[src/rtl/seed_laser_sequencer.sv]
`default_nettype none
// ============================================================================
// Module   : seed_laser_sequencer
// Purpose  : Seed laser power-up/shutdown sequencer with DAC load handshake
//            and debounced over-current interlock. Optional build macro
//            SEED_SEQ_AUTO_RETRY_EN adds a timed auto-retry out of FAULT.
// Revision : 1.0 - initial release
// ============================================================================
module seed_laser_sequencer #(
    parameter int SETTLE_CYCLES = 10000,
    parameter int OC_DEBOUNCE   = 3,
    parameter int DAC_TIMEOUT   = 4096
`ifdef SEED_SEQ_AUTO_RETRY_EN
    ,
    parameter int RETRY_DELAY   = 100000,
    parameter int RETRY_MAX     = 3
`endif
) (
    input  logic        clk,
    input  logic        rst,
    input  logic        enable_req,
    input  logic        fault_clear,
    input  logic [15:0] current_limit,
    input  logic        adc_data_valid,
    input  logic [15:0] adc_current_data,
    input  logic        dac_busy,
    output logic        dac_limit_update,
    output logic        dac_gain_update,
    output logic        laser_enable,
    output logic        over_current,
    output logic [1:0]  fault_cause,
    output logic [7:0]  fault_count,
    output logic [2:0]  seq_state
);

    localparam logic [2:0] c_IDLE      = 3'd0;
    localparam logic [2:0] c_LIM_REQ   = 3'd1;
    localparam logic [2:0] c_LIM_WAIT  = 3'd2;
    localparam logic [2:0] c_GAIN_REQ  = 3'd3;
    localparam logic [2:0] c_GAIN_WAIT = 3'd4;
    localparam logic [2:0] c_SETTLE    = 3'd5;
    localparam logic [2:0] c_RUN       = 3'd6;
    localparam logic [2:0] c_FAULT     = 3'd7;

    localparam logic [1:0] c_CAUSE_NONE = 2'd0;
    localparam logic [1:0] c_CAUSE_OC   = 2'd1;
    localparam logic [1:0] c_CAUSE_DAC  = 2'd2;

    localparam int c_SETTLE_W = $clog2(SETTLE_CYCLES + 1);
    localparam int c_TMO_W    = $clog2(DAC_TIMEOUT + 1);
    localparam int c_OC_W     = $clog2(OC_DEBOUNCE + 1);

    logic [2:0]            r_state;
    logic [2:0]            w_next;
    logic [c_TMO_W-1:0]    r_wait_cnt;
    logic [c_SETTLE_W-1:0] r_settle_cnt;
    logic [c_OC_W-1:0]     r_oc_cnt;
    logic                  r_busy_seen;
    logic                  r_dac_limit_update;
    logic                  r_dac_gain_update;
    logic                  r_laser_enable;
    logic                  r_over_current;
    logic [1:0]            r_fault_cause;
    logic [7:0]            r_fault_count;

    logic w_in_dac;
    logic w_timeout;
    logic w_over;
    logic w_trip;

    assign w_in_dac  = (r_state >= c_LIM_REQ) && (r_state <= c_GAIN_WAIT);
    assign w_timeout = w_in_dac && (r_wait_cnt == c_TMO_W'(DAC_TIMEOUT - 1));
    assign w_over    = adc_data_valid && (adc_current_data > current_limit);
    assign w_trip    = (r_state == c_RUN) && w_over && (r_oc_cnt == c_OC_W'(OC_DEBOUNCE - 1));

`ifdef SEED_SEQ_AUTO_RETRY_EN
    localparam int         c_RETRY_W   = $clog2(RETRY_DELAY + 1);
    localparam logic [7:0] c_RETRY_MAX = 8'(RETRY_MAX);

    logic [c_RETRY_W-1:0] r_retry_cnt;
    logic                 w_retry_ok;
    logic                 w_retry_go;

    // Retry budget is judged on the already-incremented fault count.
    assign w_retry_ok = (r_state == c_FAULT) && enable_req && (r_fault_count <= c_RETRY_MAX);
    assign w_retry_go = w_retry_ok && (r_retry_cnt == c_RETRY_W'(RETRY_DELAY - 1));

    always_ff @(posedge clk or posedge rst) begin
        if (rst) begin
            r_retry_cnt <= '0;
        end else if (w_retry_ok && !w_retry_go) begin
            r_retry_cnt <= r_retry_cnt + 1'b1;
        end else begin
            r_retry_cnt <= '0;
        end
    end
`endif

    always_comb begin
        w_next = r_state;
        case (r_state)
            c_IDLE:      if (enable_req) w_next = c_LIM_REQ;
            c_LIM_REQ:   if (!dac_busy) w_next = c_LIM_WAIT;
            c_LIM_WAIT:  if (r_busy_seen && !dac_busy) w_next = c_GAIN_REQ;
            c_GAIN_REQ:  if (!dac_busy) w_next = c_GAIN_WAIT;
            c_GAIN_WAIT: if (r_busy_seen && !dac_busy) w_next = c_SETTLE;
            c_SETTLE:    if (r_settle_cnt == c_SETTLE_W'(SETTLE_CYCLES - 1)) w_next = c_RUN;
            c_RUN:       w_next = c_RUN;
            c_FAULT: begin
                if (fault_clear && !enable_req) begin
                    w_next = c_IDLE;
                end
`ifdef SEED_SEQ_AUTO_RETRY_EN
                else if (w_retry_go) begin
                    w_next = c_LIM_REQ;
                end
`endif
            end
        endcase
        // Request drop aborts the sequence, but a fault in the same cycle wins.
        if (!enable_req && (r_state != c_FAULT)) w_next = c_IDLE;
        if (w_timeout || w_trip) w_next = c_FAULT;
    end

    always_ff @(posedge clk or posedge rst) begin
        if (rst) begin
            r_state            <= c_IDLE;
            r_wait_cnt         <= '0;
            r_settle_cnt       <= '0;
            r_oc_cnt           <= '0;
            r_busy_seen        <= 1'b0;
            r_dac_limit_update <= 1'b0;
            r_dac_gain_update  <= 1'b0;
            r_laser_enable     <= 1'b0;
            r_over_current     <= 1'b0;
            r_fault_cause      <= c_CAUSE_NONE;
            r_fault_count      <= 8'd0;
        end else begin
            r_state            <= w_next;
            r_dac_limit_update <= (r_state == c_LIM_REQ)  && (w_next == c_LIM_WAIT);
            r_dac_gain_update  <= (r_state == c_GAIN_REQ) && (w_next == c_GAIN_WAIT);
            r_laser_enable     <= (w_next == c_RUN);

            // One timeout budget covers a REQ state and its following WAIT state.
            if (((w_next == c_LIM_REQ) && (r_state != c_LIM_REQ)) ||
                ((w_next == c_GAIN_REQ) && (r_state != c_GAIN_REQ))) begin
                r_wait_cnt <= '0;
            end else if (w_in_dac) begin
                r_wait_cnt <= r_wait_cnt + 1'b1;
            end

            if (w_next != r_state) begin
                r_busy_seen <= 1'b0;
            end else if (dac_busy) begin
                r_busy_seen <= 1'b1;
            end

            if (r_state == c_SETTLE) begin
                r_settle_cnt <= r_settle_cnt + 1'b1;
            end else begin
                r_settle_cnt <= '0;
            end

            if ((r_state == c_RUN) && (w_next == c_RUN)) begin
                if (adc_data_valid) begin
                    r_oc_cnt <= w_over ? (r_oc_cnt + 1'b1) : '0;
                end
            end else begin
                r_oc_cnt <= '0;
            end

            if ((w_next == c_FAULT) && (r_state != c_FAULT)) begin
                r_over_current <= 1'b1;
                r_fault_cause  <= w_trip ? c_CAUSE_OC : c_CAUSE_DAC;
                if (r_fault_count != 8'hFF) r_fault_count <= r_fault_count + 8'd1;
            end else if ((r_state == c_FAULT) && (w_next != c_FAULT)) begin
                r_over_current <= 1'b0;
                r_fault_cause  <= c_CAUSE_NONE;
            end
        end
    end

    assign dac_limit_update = r_dac_limit_update;
    assign dac_gain_update  = r_dac_gain_update;
    assign laser_enable     = r_laser_enable;
    assign over_current     = r_over_current;
    assign fault_cause      = r_fault_cause;
    assign fault_count      = r_fault_count;
    assign seq_state        = r_state;

endmodule
`default_nettype wire

[config.mk]
export PLATFORM = asap7
export DESIGN_NAME = seed_laser_sequencer
export DESIGN_NICKNAME = d
export VERILOG_FILES = /design/src/rtl/seed_laser_sequencer.sv
export SDC_FILE = /design/constraint.sdc
export NUM_CORES = 1
export LEC_CHECK = 0
export BUFFER_PORTS_ARGS = -buffer_cell BUFx2_ASAP7_75t_R
export CORE_UTILIZATION = 44
export CORNER = TC
export DETAILED_ROUTE_END_ITERATION = 10
export PLACE_DENSITY = 0.69
export SLEW_MARGIN = 20
export SYNTH_ARGS = -nofsm -noshare
export SYNTH_HDL_FRONTEND = slang
export SYNTH_SLANG_ARGS = --single-unit
[constraint.sdc]
# times in ps, capacitances in fF
create_clock -name clk -period 360 [get_ports clk]
set_input_delay 18 -clock clk [delete_from_list [all_inputs] [get_ports clk]]
set_output_delay 18 -clock clk [all_outputs]
set_load 2 [all_outputs]
[asap7_excerpts/config.mk]
# From asap7/config.mk (excerpt)
# A value set with ?= is a default, which the design's own settings replace.
export DONT_USE_CELLS          = *x1p*_ASAP7* *xp*_ASAP7*
export DONT_USE_CELLS          += SDF* ICG*
export MIN_ROUTING_LAYER       ?= M2
export MIN_CLK_ROUTING_LAYER   ?= M4
export MAX_ROUTING_LAYER       ?= M7
[asap7_excerpts/tech.lef]
# From asap7/lef/asap7_tech_1x_201209.lef (excerpt)
LAYER M2
  TYPE ROUTING ;
  DIRECTION HORIZONTAL ;
  WIDTH 0.018 ;
  PITCH 0.045 0.036 ;
END M2
LAYER M3
  TYPE ROUTING ;
  DIRECTION VERTICAL ;
  PITCH 0.036 ;
  WIDTH 0.018 ;
END M3
LAYER M4
  TYPE ROUTING ;
  DIRECTION HORIZONTAL ;
  PITCH 0.048 ;
  WIDTH 0.024 ;
END M4
LAYER M5
  TYPE ROUTING ;
  DIRECTION VERTICAL ;
  PITCH 0.048 ;
  WIDTH 0.024 ;
END M5
LAYER M6
  TYPE ROUTING ;
  DIRECTION HORIZONTAL ;
  PITCH 0.064 ;
  WIDTH 0.032 ;
END M6
LAYER M7
  TYPE ROUTING ;
  DIRECTION VERTICAL ;
  PITCH 0.064 ;
  WIDTH 0.032 ;
  TYPE ROUTING ;
  DIRECTION VERTICAL ;
END M7
# From asap7/lef/asap7sc7p5t_28_R_1x_220121a.lef (excerpt)
SITE asap7sc7p5t
  CLASS CORE ;
  SIZE 0.054 BY 0.270 ;
END asap7sc7p5t
[asap7_excerpts/setRC.tcl]
# From asap7/setRC.tcl (excerpt)
# kohm/um and fF/um, for estimates until the routed wires are extracted.
set_layer_rc -layer M2 -resistance 4.62311E-02 -capacitance 1.84542E-01
set_layer_rc -layer M3 -resistance 3.63251E-02 -capacitance 1.53955E-01
set_layer_rc -layer M4 -resistance 2.03083E-02 -capacitance 1.89434E-01
set_layer_rc -layer M5 -resistance 1.93005E-02 -capacitance 1.71593E-01
set_layer_rc -layer M6 -resistance 1.18619E-02 -capacitance 1.76146E-01
set_layer_rc -layer M7 -resistance 1.25311E-02 -capacitance 1.47030E-01
set_wire_rc -signal -resistance 3.23151E-02 -capacitance 1.73323E-01
set_wire_rc -clock -resistance 5.13971E-02 -capacitance 1.44549E-01
[asap7_excerpts/cells.lib]
/* An excerpt, not the whole library; the values are those that the flow read. Cells: for some kinds
   of gate, the type with the most total area after synthesis of the first run. It also covers part
   of the worst setup path after layout of the first run. Delay tables are given for some arcs of
   that path, cut to the rows and columns near its slews and loads. Of an arc's conditions, only
   those that set its delay on the path are kept. Units and nominal conditions, the same in each
   file, are given once. Other cells, attributes and tables are omitted. */
/* asap7/lib/NLDM/asap7sc7p5t_INVBUF_RVT_TT_nldm_220122.lib.gz */
library (asap7sc7p5t_INVBUF_RVT_TT_nldm_211120) {
  delay_model : table_lookup;
  capacitive_load_unit (1,ff);
  leakage_power_unit : "1pW";
  time_unit : "1ps";
  voltage_unit : "1V";
  input_threshold_pct_fall : 50;
  input_threshold_pct_rise : 50;
  nom_temperature : 25;
  nom_voltage : 0.7;
  output_threshold_pct_fall : 50;
  output_threshold_pct_rise : 50;
  slew_lower_threshold_pct_fall : 10;
  slew_lower_threshold_pct_rise : 10;
  slew_upper_threshold_pct_fall : 90;
  slew_upper_threshold_pct_rise : 90;
  operating_conditions (PVT_0P7V_25C) {
    process : 1;
    temperature : 25;
    voltage : 0.7;
  }
  lu_table_template (delay_template_7x7_x1) {
    variable_1 : input_net_transition;
    variable_2 : total_output_net_capacitance;
  }
  cell (BUFx3_ASAP7_75t_R) {
    area : 0.08748;
    pin (Y) {
      direction : output;
      function : "A";
      max_capacitance : 92.16;
      timing () {
        related_pin : "A";
        timing_sense : positive_unate;
        timing_type : combinational;
        cell_fall (delay_template_7x7_x1) {
          index_1 ("20, 40");
          index_2 ("1.44, 2.88");
          values ( \
            "22.0225, 24.2364", \
            "28.2286, 30.5576" \
          );
        }
      }
    }
    pin (A) {
      direction : input;
      capacitance : 0.62959;
    }
  }
  cell (INVx1_ASAP7_75t_R) {
    area : 0.04374;
    leakage_power () {
      value : 51.1588;
    }
    pin (Y) {
      direction : output;
      function : "!A";
      max_capacitance : 46.08;
    }
    pin (A) {
      direction : input;
      capacitance : 0.619928;
    }
  }
}
/* asap7/lib/NLDM/asap7sc7p5t_SEQ_RVT_TT_nldm_220123.lib */
library (asap7sc7p5t_SEQ_RVT_TT_nldm_220123) {
  lu_table_template (delay_template_7x7) {
    variable_1 : input_net_transition;
    variable_2 : total_output_net_capacitance;
  }
  cell (DFFASRHQNx1_ASAP7_75t_R) {
    area : 0.37908;
    leakage_power () {
      value : 288.555;
    }
    pin (QN) {
      direction : output;
      function : "IQN";
      max_capacitance : 46.08;
      timing () {
        related_pin : "CLK";
        timing_sense : non_unate;
        timing_type : rising_edge;
        cell_fall (delay_template_7x7) {
          index_1 ("20, 40, 80");
          index_2 ("1.44, 2.88");
          values ( \
            "63.2169, 72.3062", \
            "68.8819, 77.9739", \
            "77.1001, 86.1947" \
          );
        }
      }
    }
    pin (CLK) {
      direction : input;
      capacitance : 0.462899;
    }
    pin (D) {
      direction : input;
      capacitance : 0.561679;
    }
    pin (RESETN) {
      direction : input;
      capacitance : 0.73979;
    }
    pin (SETN) {
      direction : input;
      capacitance : 1.07945;
    }
    ff (IQN,IQNN) {
      clear : "!SETN";
      clocked_on : "CLK";
      next_state : "!D";
      preset : "!RESETN";
    }
  }
}
/* asap7/lib/NLDM/asap7sc7p5t_SIMPLE_RVT_TT_nldm_211120.lib.gz */
library (asap7sc7p5t_SIMPLE_RVT_TT_nldm_211120) {
  lu_table_template (delay_template_7x7_x1) {
    variable_1 : input_net_transition;
    variable_2 : total_output_net_capacitance;
  }
  cell (AND2x4_ASAP7_75t_R) {
    area : 0.1458;
    pin (Y) {
      direction : output;
      function : "(A * B)";
      max_capacitance : 184.32;
      timing () {
        related_pin : "A";
        timing_sense : positive_unate;
        timing_type : combinational;
        cell_fall (delay_template_7x7_x1) {
          index_1 ("20, 40");
          index_2 ("2.88, 5.76");
          values ( \
            "24.7494, 27.8549", \
            "31.4456, 34.5488" \
          );
        }
      }
    }
    pin (A) {
      direction : input;
      capacitance : 1.02282;
    }
    pin (B) {
      direction : input;
      capacitance : 0.986417;
    }
  }
  cell (AND3x1_ASAP7_75t_R) {
    area : 0.08748;
    leakage_power () {
      value : 100.76;
    }
    pin (Y) {
      direction : output;
      function : "(A * B * C)";
      max_capacitance : 46.08;
    }
    pin (A) {
      direction : input;
      capacitance : 0.589755;
    }
    pin (B) {
      direction : input;
      capacitance : 0.553015;
    }
    pin (C) {
      direction : input;
      capacitance : 0.55229;
    }
  }
  cell (NAND2x1_ASAP7_75t_R) {
    area : 0.08748;
    leakage_power () {
      value : 91.2355;
    }
    pin (Y) {
      direction : output;
      function : "(!A) + (!B)";
      max_capacitance : 46.08;
    }
    pin (A) {
      direction : input;
      capacitance : 0.990183;
    }
    pin (B) {
      direction : input;
      capacitance : 0.990331;
    }
  }
  cell (OR3x1_ASAP7_75t_R) {
    area : 0.08748;
    pin (Y) {
      direction : output;
      function : "(A) + (B) + (C)";
      max_capacitance : 46.08;
      timing () {
        related_pin : "B";
        timing_sense : positive_unate;
        timing_type : combinational;
        cell_fall (delay_template_7x7_x1) {
          index_1 ("10, 20");
          index_2 ("0.72, 1.44, 2.88, 5.76");
          values ( \
            "28.5706, 32.1562, 38.094, 48.3869", \
            "30.9661, 34.5532, 40.4876, 50.7821" \
          );
        }
      }
    }
    pin (A) {
      direction : input;
      capacitance : 0.591509;
    }
    pin (B) {
      direction : input;
      capacitance : 0.553062;
    }
    pin (C) {
      direction : input;
      capacitance : 0.553348;
    }
  }
  cell (XNOR2x1_ASAP7_75t_R) {
    area : 0.17496;
    pin (Y) {
      direction : output;
      function : "(A * B) + (!A * !B)";
      max_capacitance : 46.08;
      timing () {
        related_pin : "B";
        timing_sense : positive_unate;
        timing_type : combinational;
        when : "A";
        cell_fall (delay_template_7x7_x1) {
          index_1 ("5, 10");
          index_2 ("0.72, 1.44");
          values ( \
            "17.3507, 19.8004", \
            "19.1761, 21.5968" \
          );
        }
      }
    }
    pin (A) {
      direction : input;
      capacitance : 1.51956;
    }
    pin (B) {
      direction : input;
      capacitance : 1.51635;
    }
  }
  cell (XNOR2x2_ASAP7_75t_R) {
    area : 0.16038;
    leakage_power () {
      value : 236.537;
    }
    pin (Y) {
      direction : output;
      function : "(A * B) + (!A * !B)";
      max_capacitance : 92.16;
    }
    pin (A) {
      direction : input;
      capacitance : 0.972655;
    }
    pin (B) {
      direction : input;
      capacitance : 0.940348;
    }
  }
}
# Use of the excerpt's cells after synthesis of the first run

Cells by type:

| library cell                  | number | area (um2) |
|---|---|---|
| DFFASRHQNx1                   | 47     | 17.817 |
| XNOR2x2                       | 15     | 2.406 |
| INVx1                         | 51     | 2.231 |
| AND3x1                        | 22     | 1.925 |
| NAND2x1                       | 21     | 1.837 |
| OR3x1                         | 15     | 1.312 |
| XNOR2x1                       | 2      | 0.350 |
| BUFx3                         | 2      | 0.175 |
| AND2x4                        | 1      | 0.146 |
| types not in the excerpt (35) | 135    | 15.411 |
| total                         | 311    | 43.609 |

# Worst setup path after layout of the first run, arc by arc

Extracted parasitics: loads include the wires, and delays are computed at the effective capacitance, not at the whole load.

Kind: flip-flop to flip-flop
Clock arrival at the launching flip-flop: 56.0 ps

Arc by arc:

| library cell | pins    | transitions | wire delay to the input (ps) | slew at the input (ps) | load (fF) | arc delay (ps) | output arrival (ps) |
|---|---|---|---|---|---|---|---|
| DFFASRHQNx1  | CLK->QN | rise->fall  | 0.0                          | 41.9                   | 1.79      | 71.4           | 127.4 |
| AND2x4       | A->Y    | fall->fall  | 0.1                          | 30.7                   | 1.88      | 27.2           | 154.8 |
| XNOR2x1      | B->Y    | fall->fall  | 0.2                          | 8.6                    | 1.30      | 20.6           | 175.5 |
| OR5x1        | B->Y    | fall->fall  | 0.1                          | 16.2                   | 1.33      | 46.5           | 222.1 |
| BUFx3        | A->Y    | fall->fall  | 0.1                          | 20.9                   | 2.49      | 23.8           | 246.0 |
| OR3x1        | C->Y    | fall->fall  | 0.2                          | 10.6                   | 1.35      | 32.3           | 278.5 |
| OR3x1        | B->Y    | fall->fall  | 0.1                          | 16.9                   | 2.29      | 37.2           | 315.8 |
| OR2x2        | B->Y    | fall->fall  | 0.2                          | 23.6                   | 2.75      | 31.4           | 347.5 |
| XOR2x2       | A->Y    | fall->rise  | 0.1                          | 16.3                   | 0.54      | 33.5           | 381.0 |
| AND2x2       | B->Y    | rise->rise  | 0.0                          | 9.4                    | 0.60      | 18.8           | 399.8 |

Data arrival time: 399.9 ps
Data required time: 400.8 ps
Setup slack: 1.0 ps

==> out/metrics.yaml, run 1 <==
cp_slowest_cell: "DFFASRHQNx1"
cts_root_buffer: "BUFx2"
worst_setup_path_start_kind: "register"
cp.arrival_ps: 400
cap_viol_max_count: 0
die-height_um: 12.0
path_max_fanout: 4
leakage_nw: 42.6
finalNetCount: 478
initial_core_util_pct: 45.4
grt_max_degree: 48
wire_per_inst_um: 1.50
cts_max_level: 2
antenna_left: 0
fin_setup_tns_ps: 0
ys_ff_latch: 47
cts_tree: "done"
num_vias: 3090
die_x_um: 12.0
first_iter_violations: 95
fin_crit_sh_pct: 99.7
syn_to_final_growth_pct: 25.1
regArea_um2: 17.8
final_common_cell: "BUFx2"
yosysSeqAreaShare_pct: 40.9
post_route_cells_drive_above_1_share_pct: 39.5
nFillCells: 509
outcome: "complete, no violations"
path_common_cell: "OR3x1"
dp_hpwl_um: 625
dp_slack_ps: 4.05
synth_area_leaders: "DFFASRHQNx1, XNOR2x2, INVx1"
slowest_delay_ps: 71
wl_um: 770
overflow: 0
synth.avg_cell_area_um2: 0.140
r2r_slack_ps: 1
setup_viol: 0
slew_headroom_pct: 28.5
power.total_mw: 0.287
tightest_slew_ps: 229
finalWorstSetupSlack_ps: 0.982
clock-sinks: 47
powerDensity_mw_per_mm2: 5260
endpoint_kind: "register"
final_area_um2: 54.5
synth.distinct_cells: 44
core-area_um2: 96.1
antennaDiodeCount: 0
path_class: "reg2reg"
insertion_delay_ps: 57
synth-main-ff-cell: "DFFASRHQNx1"
dpl_cell_area_um2: 53.0
fin_skew_ps: 6.78
place.gp.congestion: 0.541
top_usage_layer: "M2"
syn_inst: 311
cts_inserted_buffers: 5
final_cell_mix: "BUFx2, INVx1, DFFASRHQNx1, TIEHIx1, BUFx3"
hp-class: "in2async"
hold_viol_final: 0
grt_util_m2_pct: 16.0
grt_use_m3_pct: 13.6
ys_warn_count: 1
grt_first_pass_wirelength_um: 1300
portBuffers: 54
ir_worst_vdd_mv: 2.64
fmaxAchievable_ghz: 2.79
synth_top_cell_area_share_pct: 40.9
grtUsagem4_pct: 2.70
netlist_area_um2: 43.6
required_ps: 401
cts_max_path_buffers: 2
vias_per_cell: 6.02
rows: 36
dr.pass1.iters: 3
rsz0062_at_grt: "yes"
multi_input_area_um2: 22.8
first_global_vias: 3055
clk_pin_slew_ps: 45
yosys.area.top_type: "DFFASRHQNx1"
dieArea_um2: 143
path_cells: "AND2x4, XNOR2x1, OR5x1, BUFx3, OR3x1, OR3x1, OR2x2, XOR2x2, AND2x2"
pin_count: 55
async_reset_ff_share_pct: 100
drc: 0
min_period_ps: 359
drv_slew: 0
grt_use_total_pct: 6.91
-- metal layers --
layer / wire (um) / up-vias
M6: 0 / 0
M1: - / 1262
M7: 0 / -
M3: 371 / 140
M2: 301 / 1669
M4: 74 / 19
M5: 23 / 0
-- synthesized netlist by cell type (all sizes together) (3+ instances only) --
cell / n
XOR2: 10
OR2: 11
OA211: 8
AO221: 3
XNOR2: 17
OA21: 4
NOR2: 8
AOI21: 5
AO21: 11
NAND2: 21
AND2: 13
AND4: 8
BUF: 9
OR5: 6
DFFASRHQN: 47
OR3: 15
INV: 52
OAI21: 9
AND3: 27
OR4: 7
-- state kept, by name (all words and copies together) (netlist names), 2 cells and up --
signal        count
r_oc_cnt          2
seq_state         3
r_settle_cnt     14
fault_cause       2
r_wait_cnt       13
fault_count       8
-- repair_timing --
item,CTS,global route
pin swaps,2,3
endpoints found under the setup margin,2,20
cloned,0,0
hold endpoints to repair,1,3
hold buffers,1,1
gates resized for setup,1,1
setup buffers,0,6
-- where the power goes --
group          internal (mW)  switching, mW  leakage [nW]  total (mW)
clock network         0.0299         0.0496         0.819      0.0795
logic                 0.0491         0.0426          34.5      0.0918
registers              0.108        0.00774          7.26       0.116
total                  0.187          0.100          42.6       0.287
-- path summary, 6_finish.rpt --
check | start | to | cells after the start
worst max-delay path | seq_state[0] | r_wait_cnt[9] | 9
worst min-delay path | rst | r_settle_cnt[3] | 3
worst max register to register | seq_state[0] | r_wait_cnt[9] | 9
worst min register to register | fault_cause[1] | fault_cause[1] | 2
max in group asynchronous | rst | r_settle_cnt[9] | 3
min in group clk | enable_req | dac_gain_update | 3
-- metrics by stage --
stage                     utilization (%)  hold WS (ps)  instances
final                                56.8          6.96        513
after global placement               55.2          62.9        497
after detailed placement             55.2          63.7        497
after global routing                 56.8          8.54        513
after CTS                            56.1          4.47        506
after floorplan                         -          42.2        357
-- worst max-delay path, delay by kind of cell, from the launching register on --
| kind | cells | cell delay, ps |
|---|---|---|
| buf+inv | 1 | 24 |
| flops | 1 | 71 |
| simple gates | 6 | 193 |
| xor+xnor | 2 | 54 |
-- kinds of logic after synthesis --
family / count (synthesis) / synth area share (%)
AO/OA/AOI/OAI: 53 / 15.1
XOR/XNOR: 27 / 10.0
adder cells (fa/ha/maj): 1 / 0.301
buffers and inverters: 61 / 7.32
flip-flops: 47 / 40.9
other: 1 / 0.100
AND/OR/NAND/NOR: 121 / 26.3
-- cell type report --
cell class | instances | area share [%]
Tap cell | 72 | 3.85
Multi-Input combinational cell | 202 | 41.9
Tie cell | 47 | 3.77
Clock buffer | 7 | 1.18
Timing Repair Buffer | 85 | 12.2
Inverter | 52 | 4.25
Sequential cell | 47 | 32.7
Clock inverter | 1 | 0.160
No activity file was read; power rests on OpenSTA's default activity.
==> run 2, diff against run 1 <==
--- a/config.mk
+++ b/config.mk
@@ -9,7 +9,8 @@
 export CORE_UTILIZATION = 44
 export CORNER = TC
 export DETAILED_ROUTE_END_ITERATION = 10
-export PLACE_DENSITY = 0.69
+export GPL_ROUTABILITY_DRIVEN = 1
+export PLACE_DENSITY = 0.68
 export SLEW_MARGIN = 20
 export SYNTH_ARGS = -nofsm -noshare
 export SYNTH_HDL_FRONTEND = slang
==> run 2 against run 1 <==
Against the previous run:
- the flow now finishes with violations (hold timing)
- non-clock buffer count increased by 3
- wire length increased by 2.5%
- clock power is 6.7% lower
- final cell count is 0.58% higher
- critical path depth did not move
- die area unchanged
- sequential share of layout area down 0.052 points
- setup slack improved by 6.5 ps
- critical endpoint unchanged
- highest routed layer unchanged
==> out/metrics.yaml, run 2 (synthesized netlist as in run 1, its figures left out) <==
fin_skew_ps: 7.85  # +1.07 ps
clk_pin_slew_ps: 49  # +5 ps
wl_um: 789  # +2.5%
pin_count: 55  # unchanged
dieArea_um2: 143  # unchanged
first_global_vias: 3057  # +0.065%
post_route_cells_drive_above_1_share_pct: 39.6  # +0.18 points
grt_max_degree: 48  # unchanged
initial_core_util_pct: 45.4  # unchanged
grt_use_total_pct: 7.05  # +0.13 points
required_ps: 403  # +2 ps
final_cell_mix: "BUFx2, INVx1, DFFASRHQNx1, TIEHIx1, BUFx3"
wire_per_inst_um: 1.53  # +1.9%
antennaDiodeCount: 0  # unchanged
hp-class: "in2async"
portBuffers: 54  # unchanged
endpoint_kind: "register"
dp_hpwl_um: 629  # +0.69%
slowest_delay_ps: 73  # about the same
path_max_fanout: 5  # +1
path_common_cell: "OR3x1"
drc: 0  # unchanged
die_x_um: 12.0  # unchanged
setup_viol: 0  # unchanged
nFillCells: 530  # +4.1%
min_period_ps: 353  # -6.46 ps
grt_first_pass_wirelength_um: 1320  # +1.9%
drv_slew: 0  # unchanged
num_vias: 3144  # +1.7%
powerDensity_mw_per_mm2: 5160  # -2.1%
hold_viol_final: 5  # +5
top_register: "r_settle_cnt"
cp.arrival_ps: 396  # -4 ps
cp_slowest_cell: "DFFASRHQNx1"
worst_setup_path_start_kind: "register"
clock-sinks: 47  # unchanged
cts_root_buffer: "BUFx2"
whs_ps: -3.67  # -10.6 ps
finalNetCount: 481  # +0.63%
place.gp.congestion: 0.529  # -2.3%
cts_inserted_buffers: 5  # unchanged
ir_worst_vdd_mv: 2.21  # -16%
fin_crit_sh_pct: 97.9  # -1.8 points
vias_per_cell: 6.09  # +1.2%
path_class: "reg2reg"
core-area_um2: 96.1  # unchanged
insertion_delay_ps: 60  # +2 ps
crit_buf_inv: 1  # unchanged
violations: "hold timing"
rsz0062_at_grt: "no"
overflow: 0  # unchanged
largest_register_ffs: 14  # unchanged
tightest_slew_ps: 209  # -19.9 ps
cts_max_path_buffers: 2  # unchanged
outcome: "finished, violations left"
die-height_um: 12.0  # unchanged
final_common_cell: "BUFx2"
first_iter_violations: 69  # -27%
slew_headroom_pct: 34.7  # +6.2 points
path_cells: "AND2x4, XNOR2x1, OR5x1, BUFx3, OR3x1, OR3x1, OR2x2, XOR2x2, AND2x2"
antenna_left: 0  # unchanged
dr.pass1.iters: 3  # unchanged
crit_family: "simple AND/OR/NAND/NOR gates"
rows: 36  # unchanged
syn_to_final_growth_pct: 25.3
fmaxAchievable_ghz: 2.84  # +1.8%
leakage_nw: 43.1  # +1.1%
cts_tree: "done"
cap_viol_max_count: 0  # unchanged
fin_setup_tns_ps: 0  # unchanged
cts_max_level: 2  # unchanged
==> run 2: stage by stage <==
stage	util, %	worst slack [ps]	instance area, um2	power (mW)	instances
2_1_floorplan	-	-34.0	45.9	0.191	357
3_3_place_gp	55.4	6.66	53.2	0.210	499
3_5_place_dp	55.4	2.45	53.2	0.211	499
4_1_cts	56.4	4.19	54.2	0.284	511
5_1_grt	56.9	0.218	54.6	0.293	516
6_report	56.9	7.45	54.6	0.282	516
==> run 2: area by class of cell <==
class	count	area (um2)	area share, %
clock inverters	3	0.292	0.534
inverters	52	2.32	4.24
repair buffers	88	6.95	12.7
clock buffers	5	0.365	0.667
tie cells	47	2.06	3.76
well taps	72	2.10	3.84
flip-flops and latches	47	17.8	32.6
multi-input cells	202	22.7	41.6
==> run 2: what timing repair did <==
item / CTS / global route
resized for setup: 0 / 1
endpoints found under the setup margin: 2 / 16
hold buffers: 1 / 0
endpoints found under the hold margin: 1 / 0
pin swaps: 2 / 6
setup buffers: 3 / 5
==> run 2: per-layer routing <==
layer / GRT usage, % / up-vias / wire length, um
M1: - / 1268 / -
M6: 0 / 0 / 0
M3: 14.1 / 158 / 380
M4: 2.76 / 20 / 75
M2: 16.0 / 1698 / 309
M5: 1.79 / 0 / 23
M7: 0 / - / 0
==> run 2: final timing paths <==
path	slack [ps]	cells past startpoint	from	to
max	7	9	seq_state[0]	r_wait_cnt[9]
min	-4	2	rst	r_settle_cnt[5]
max reg2reg	7	9	seq_state[0]	r_wait_cnt[9]
min reg2reg	67	2	fault_cause[0]	fault_cause[0]
max in group asynchronous	313	2	rst	fault_count[0]
min in group clk	6	3	enable_req	dac_gain_update
==> run 2: power by group <==
group          switching [mW]  leakage (nW)  total, mW  internal [mW]
sequential            0.00774          7.26      0.116          0.108
clock                  0.0548         0.699     0.0742         0.0194
combinational          0.0426          35.1     0.0917         0.0491
total                   0.105          43.1      0.282          0.176
==> run 3, diff against run 2 <==
--- a/config.mk
+++ b/config.mk
@@ -10,7 +10,7 @@
 export CORNER = TC
 export DETAILED_ROUTE_END_ITERATION = 10
 export GPL_ROUTABILITY_DRIVEN = 1
-export PLACE_DENSITY = 0.68
+export PLACE_DENSITY = 0.65
 export SLEW_MARGIN = 20
 export SYNTH_ARGS = -nofsm -noshare
 export SYNTH_HDL_FRONTEND = slang
==> constraint.sdc (replaced) <==
# times in ps, capacitances in fF
create_clock -name clk -period 420 [get_ports clk]
set_input_delay 21 -clock clk [delete_from_list [all_inputs] [get_ports clk]]
set_output_delay 21 -clock clk [all_outputs]
set_load 2 [all_outputs]
==> run 3 against run 2 <==
Against the previous run:
- largest cell class unchanged
- count of clock-buffer cells in the layout grew 3
- critical endpoint is now fault_count[1]
- first-iteration DRC count grew 20%
- the run now ends clean
- clock skew shrank 0.40 ps
- final cell count shrank 5.2%
- global-route usage shrank 0.37 points
- critical path depth is the same
- via count shrank 3.5%
- sequential share of layout area grew 1.4 points
- core utilization shrank 2.4 points
- critical path type unchanged
- final area shrank 4.2%
==> out/metrics.yaml, run 3 (synthesized netlist as in run 1, its figures left out) <==
outcome: "complete, no violations"
multi_input_area_um2: 22.6  # -0.77%
cts_resized: 0  # unchanged
core-area_um2: 96.1  # unchanged
finalNetCount: 454  # -5.6%
instances_no_fill: 489  # -5.2%
grt_max_degree: 48  # unchanged
setup_viol: 0  # unchanged
endpoint_kind: "register"
cts_max_path_buffers: 2  # unchanged
insertion_delay_ps: 57  # -2 ps
regArea_um2: 17.8  # unchanged
pin_count: 55  # unchanged
path_common_cell: "OR5x1"
wire_per_inst_um: 1.53  # -0.23%
top_register: "r_settle_cnt"
whs_ps: 6.33  # +10.0 ps
antenna_left: 0  # unchanged
initial_core_util_pct: 45.4  # unchanged
path_max_fanout: 10  # +5
cp_slowest_cell: "DFFASRHQNx1"
first_global_vias: 2848  # -6.8%
first_iter_violations: 83  # +20%
rows: 36  # unchanged
min_period_ps: 394  # +41.7 ps
rsz0062_at_grt: "no"
cts_max_level: 2  # unchanged
cts_root_buffer: "BUFx2"
antennaDiodeCount: 0  # unchanged
nFillCells: 536  # +1.1%
cp.arrival_ps: 439  # +43 ps
fin_crit_sh_pct: 93.9  # -4.1 points
hold_viol_final: 0  # -5
placedCellCount: 480  # -3.8%
die-height_um: 12.0  # unchanged
leakage_nw: 37.8  # -12%
clk_pin_slew_ps: 45  # -5 ps
dr.pass1.iters: 4  # +1
path_cells: "AND2x4, XNOR2x1, OR5x1, OR5x1, INVx2, AO21x2, BUFx3, AND3x1, XNOR2x2"
final_cell_mix: "BUFx2, INVx1, DFFASRHQNx1, TIEHIx1, AND3x1"
drv_slew: 0  # unchanged
dp_hpwl_um: 588  # -6.5%
cts_inserted_buffers: 5  # unchanged
grt_use_total_pct: 6.67  # -0.37 points
clock-sinks: 47  # unchanged
fin_setup_tns_ps: 0  # unchanged
grt_first_pass_wirelength_um: 1260  # -4.7%
final_util_pct: 54.5  # -2.4 points
fmaxAchievable_ghz: 2.54  # -11%
ir_worst_vdd_mv: 1.82  # -18%
tightest_slew_ps: 203  # -5.56 ps
fin_skew_ps: 7.45  # -0.397 ps
vias_per_cell: 6.21  # +1.9%
hp-class: "in2async"
post_route_cells_drive_above_1_share_pct: 35.5  # -4.1 points
slowest_delay_ps: 71  # -2 ps
worst_setup_path_start_kind: "register"
cts_tree: "done"
path_class: "reg2reg"
place.gp.congestion: 0.538  # +1.9%
overflow: 0  # unchanged
required_ps: 465  # +61 ps
syn_to_final_growth_pct: 20.0
power.total_mw: 0.255  # -9.4%
die_x_um: 12.0  # unchanged
cap_viol_max_count: 0  # unchanged
dieArea_um2: 143  # unchanged
powerDensity_mw_per_mm2: 4880  # -5.4%
wl_um: 746  # -5.4%
slew_headroom_pct: 36.4  # +1.7 points
largest_register_ffs: 14  # unchanged
drc: 0  # unchanged
final_common_cell: "BUFx2"
portBuffers: 54  # unchanged
num_vias: 3035  # -3.5%
-- run 3: critical path, delay by kind of cell, from the launching register on --
family	cells	cell delay (ps)
AO/OA/AOI/OAI	1	30
buffers and inverters	2	42
AND/OR/NAND/NOR	4	185
XOR/XNOR	2	53
flip-flops	1	71
-- run 3: stage by stage --
step | instance area [um2] | worst slack [ps]
CTS | 52.3 | 26.1
detailed placement | 51.3 | 29.7
global placement | 51.3 | 33.2
floorplan | 45.6 | 18.5
global route | 52.3 | 14.9
finish | 52.3 | 25.8
-- run 3: power by group --
part	internal (mW)	total (mW)	leakage (nW)	switching, mW
Combinational	0.0375	0.0722	29.3	0.0347
Clock	0.0420	0.0836	1.26	0.0416
Sequential	0.0927	0.0994	7.26	0.00677
Total	0.172	0.255	37.8	0.0830
-- run 3: metal layers --
metal / GRT usage, % / up-vias / routed length (um)
M1: - / 1214 / -
M2: 15.9 / 1661 / 302
M3: 12.6 / 142 / 347
M4: 2.96 / 18 / 75
M5: 1.49 / 0 / 21
M6: 0 / 0 / 0
M7: 0 / - / 0
-- run 3: final timing paths --
path	start	endpoint	slack, ps	cells past startpoint
max in group asynchronous	rst	r_wait_cnt[4]	370	2
min reg2reg	fault_cause[1]	fault_cause[1]	64	2
max reg2reg	seq_state[0]	fault_count[1]	26	9
min in group clk	enable_req	dac_gain_update	13	3
max	seq_state[0]	fault_count[1]	26	9
min	rst	r_settle_cnt[1]	6	2
-- run 3: what timing repair did --
item	in CTS	in global routing
hold buffers	1	0
hold endpoints to repair	1	0
setup buffers	0	0
-- run 3: final cells by class --
cell class,instances,share of cell area (%)
flip-flops and latches,47,34.0
well taps,72,4.01
clock buffers,8,1.87
multi-input cells,202,43.1
inverters,52,4.40
repair buffers,61,8.66
tie cells,47,3.93
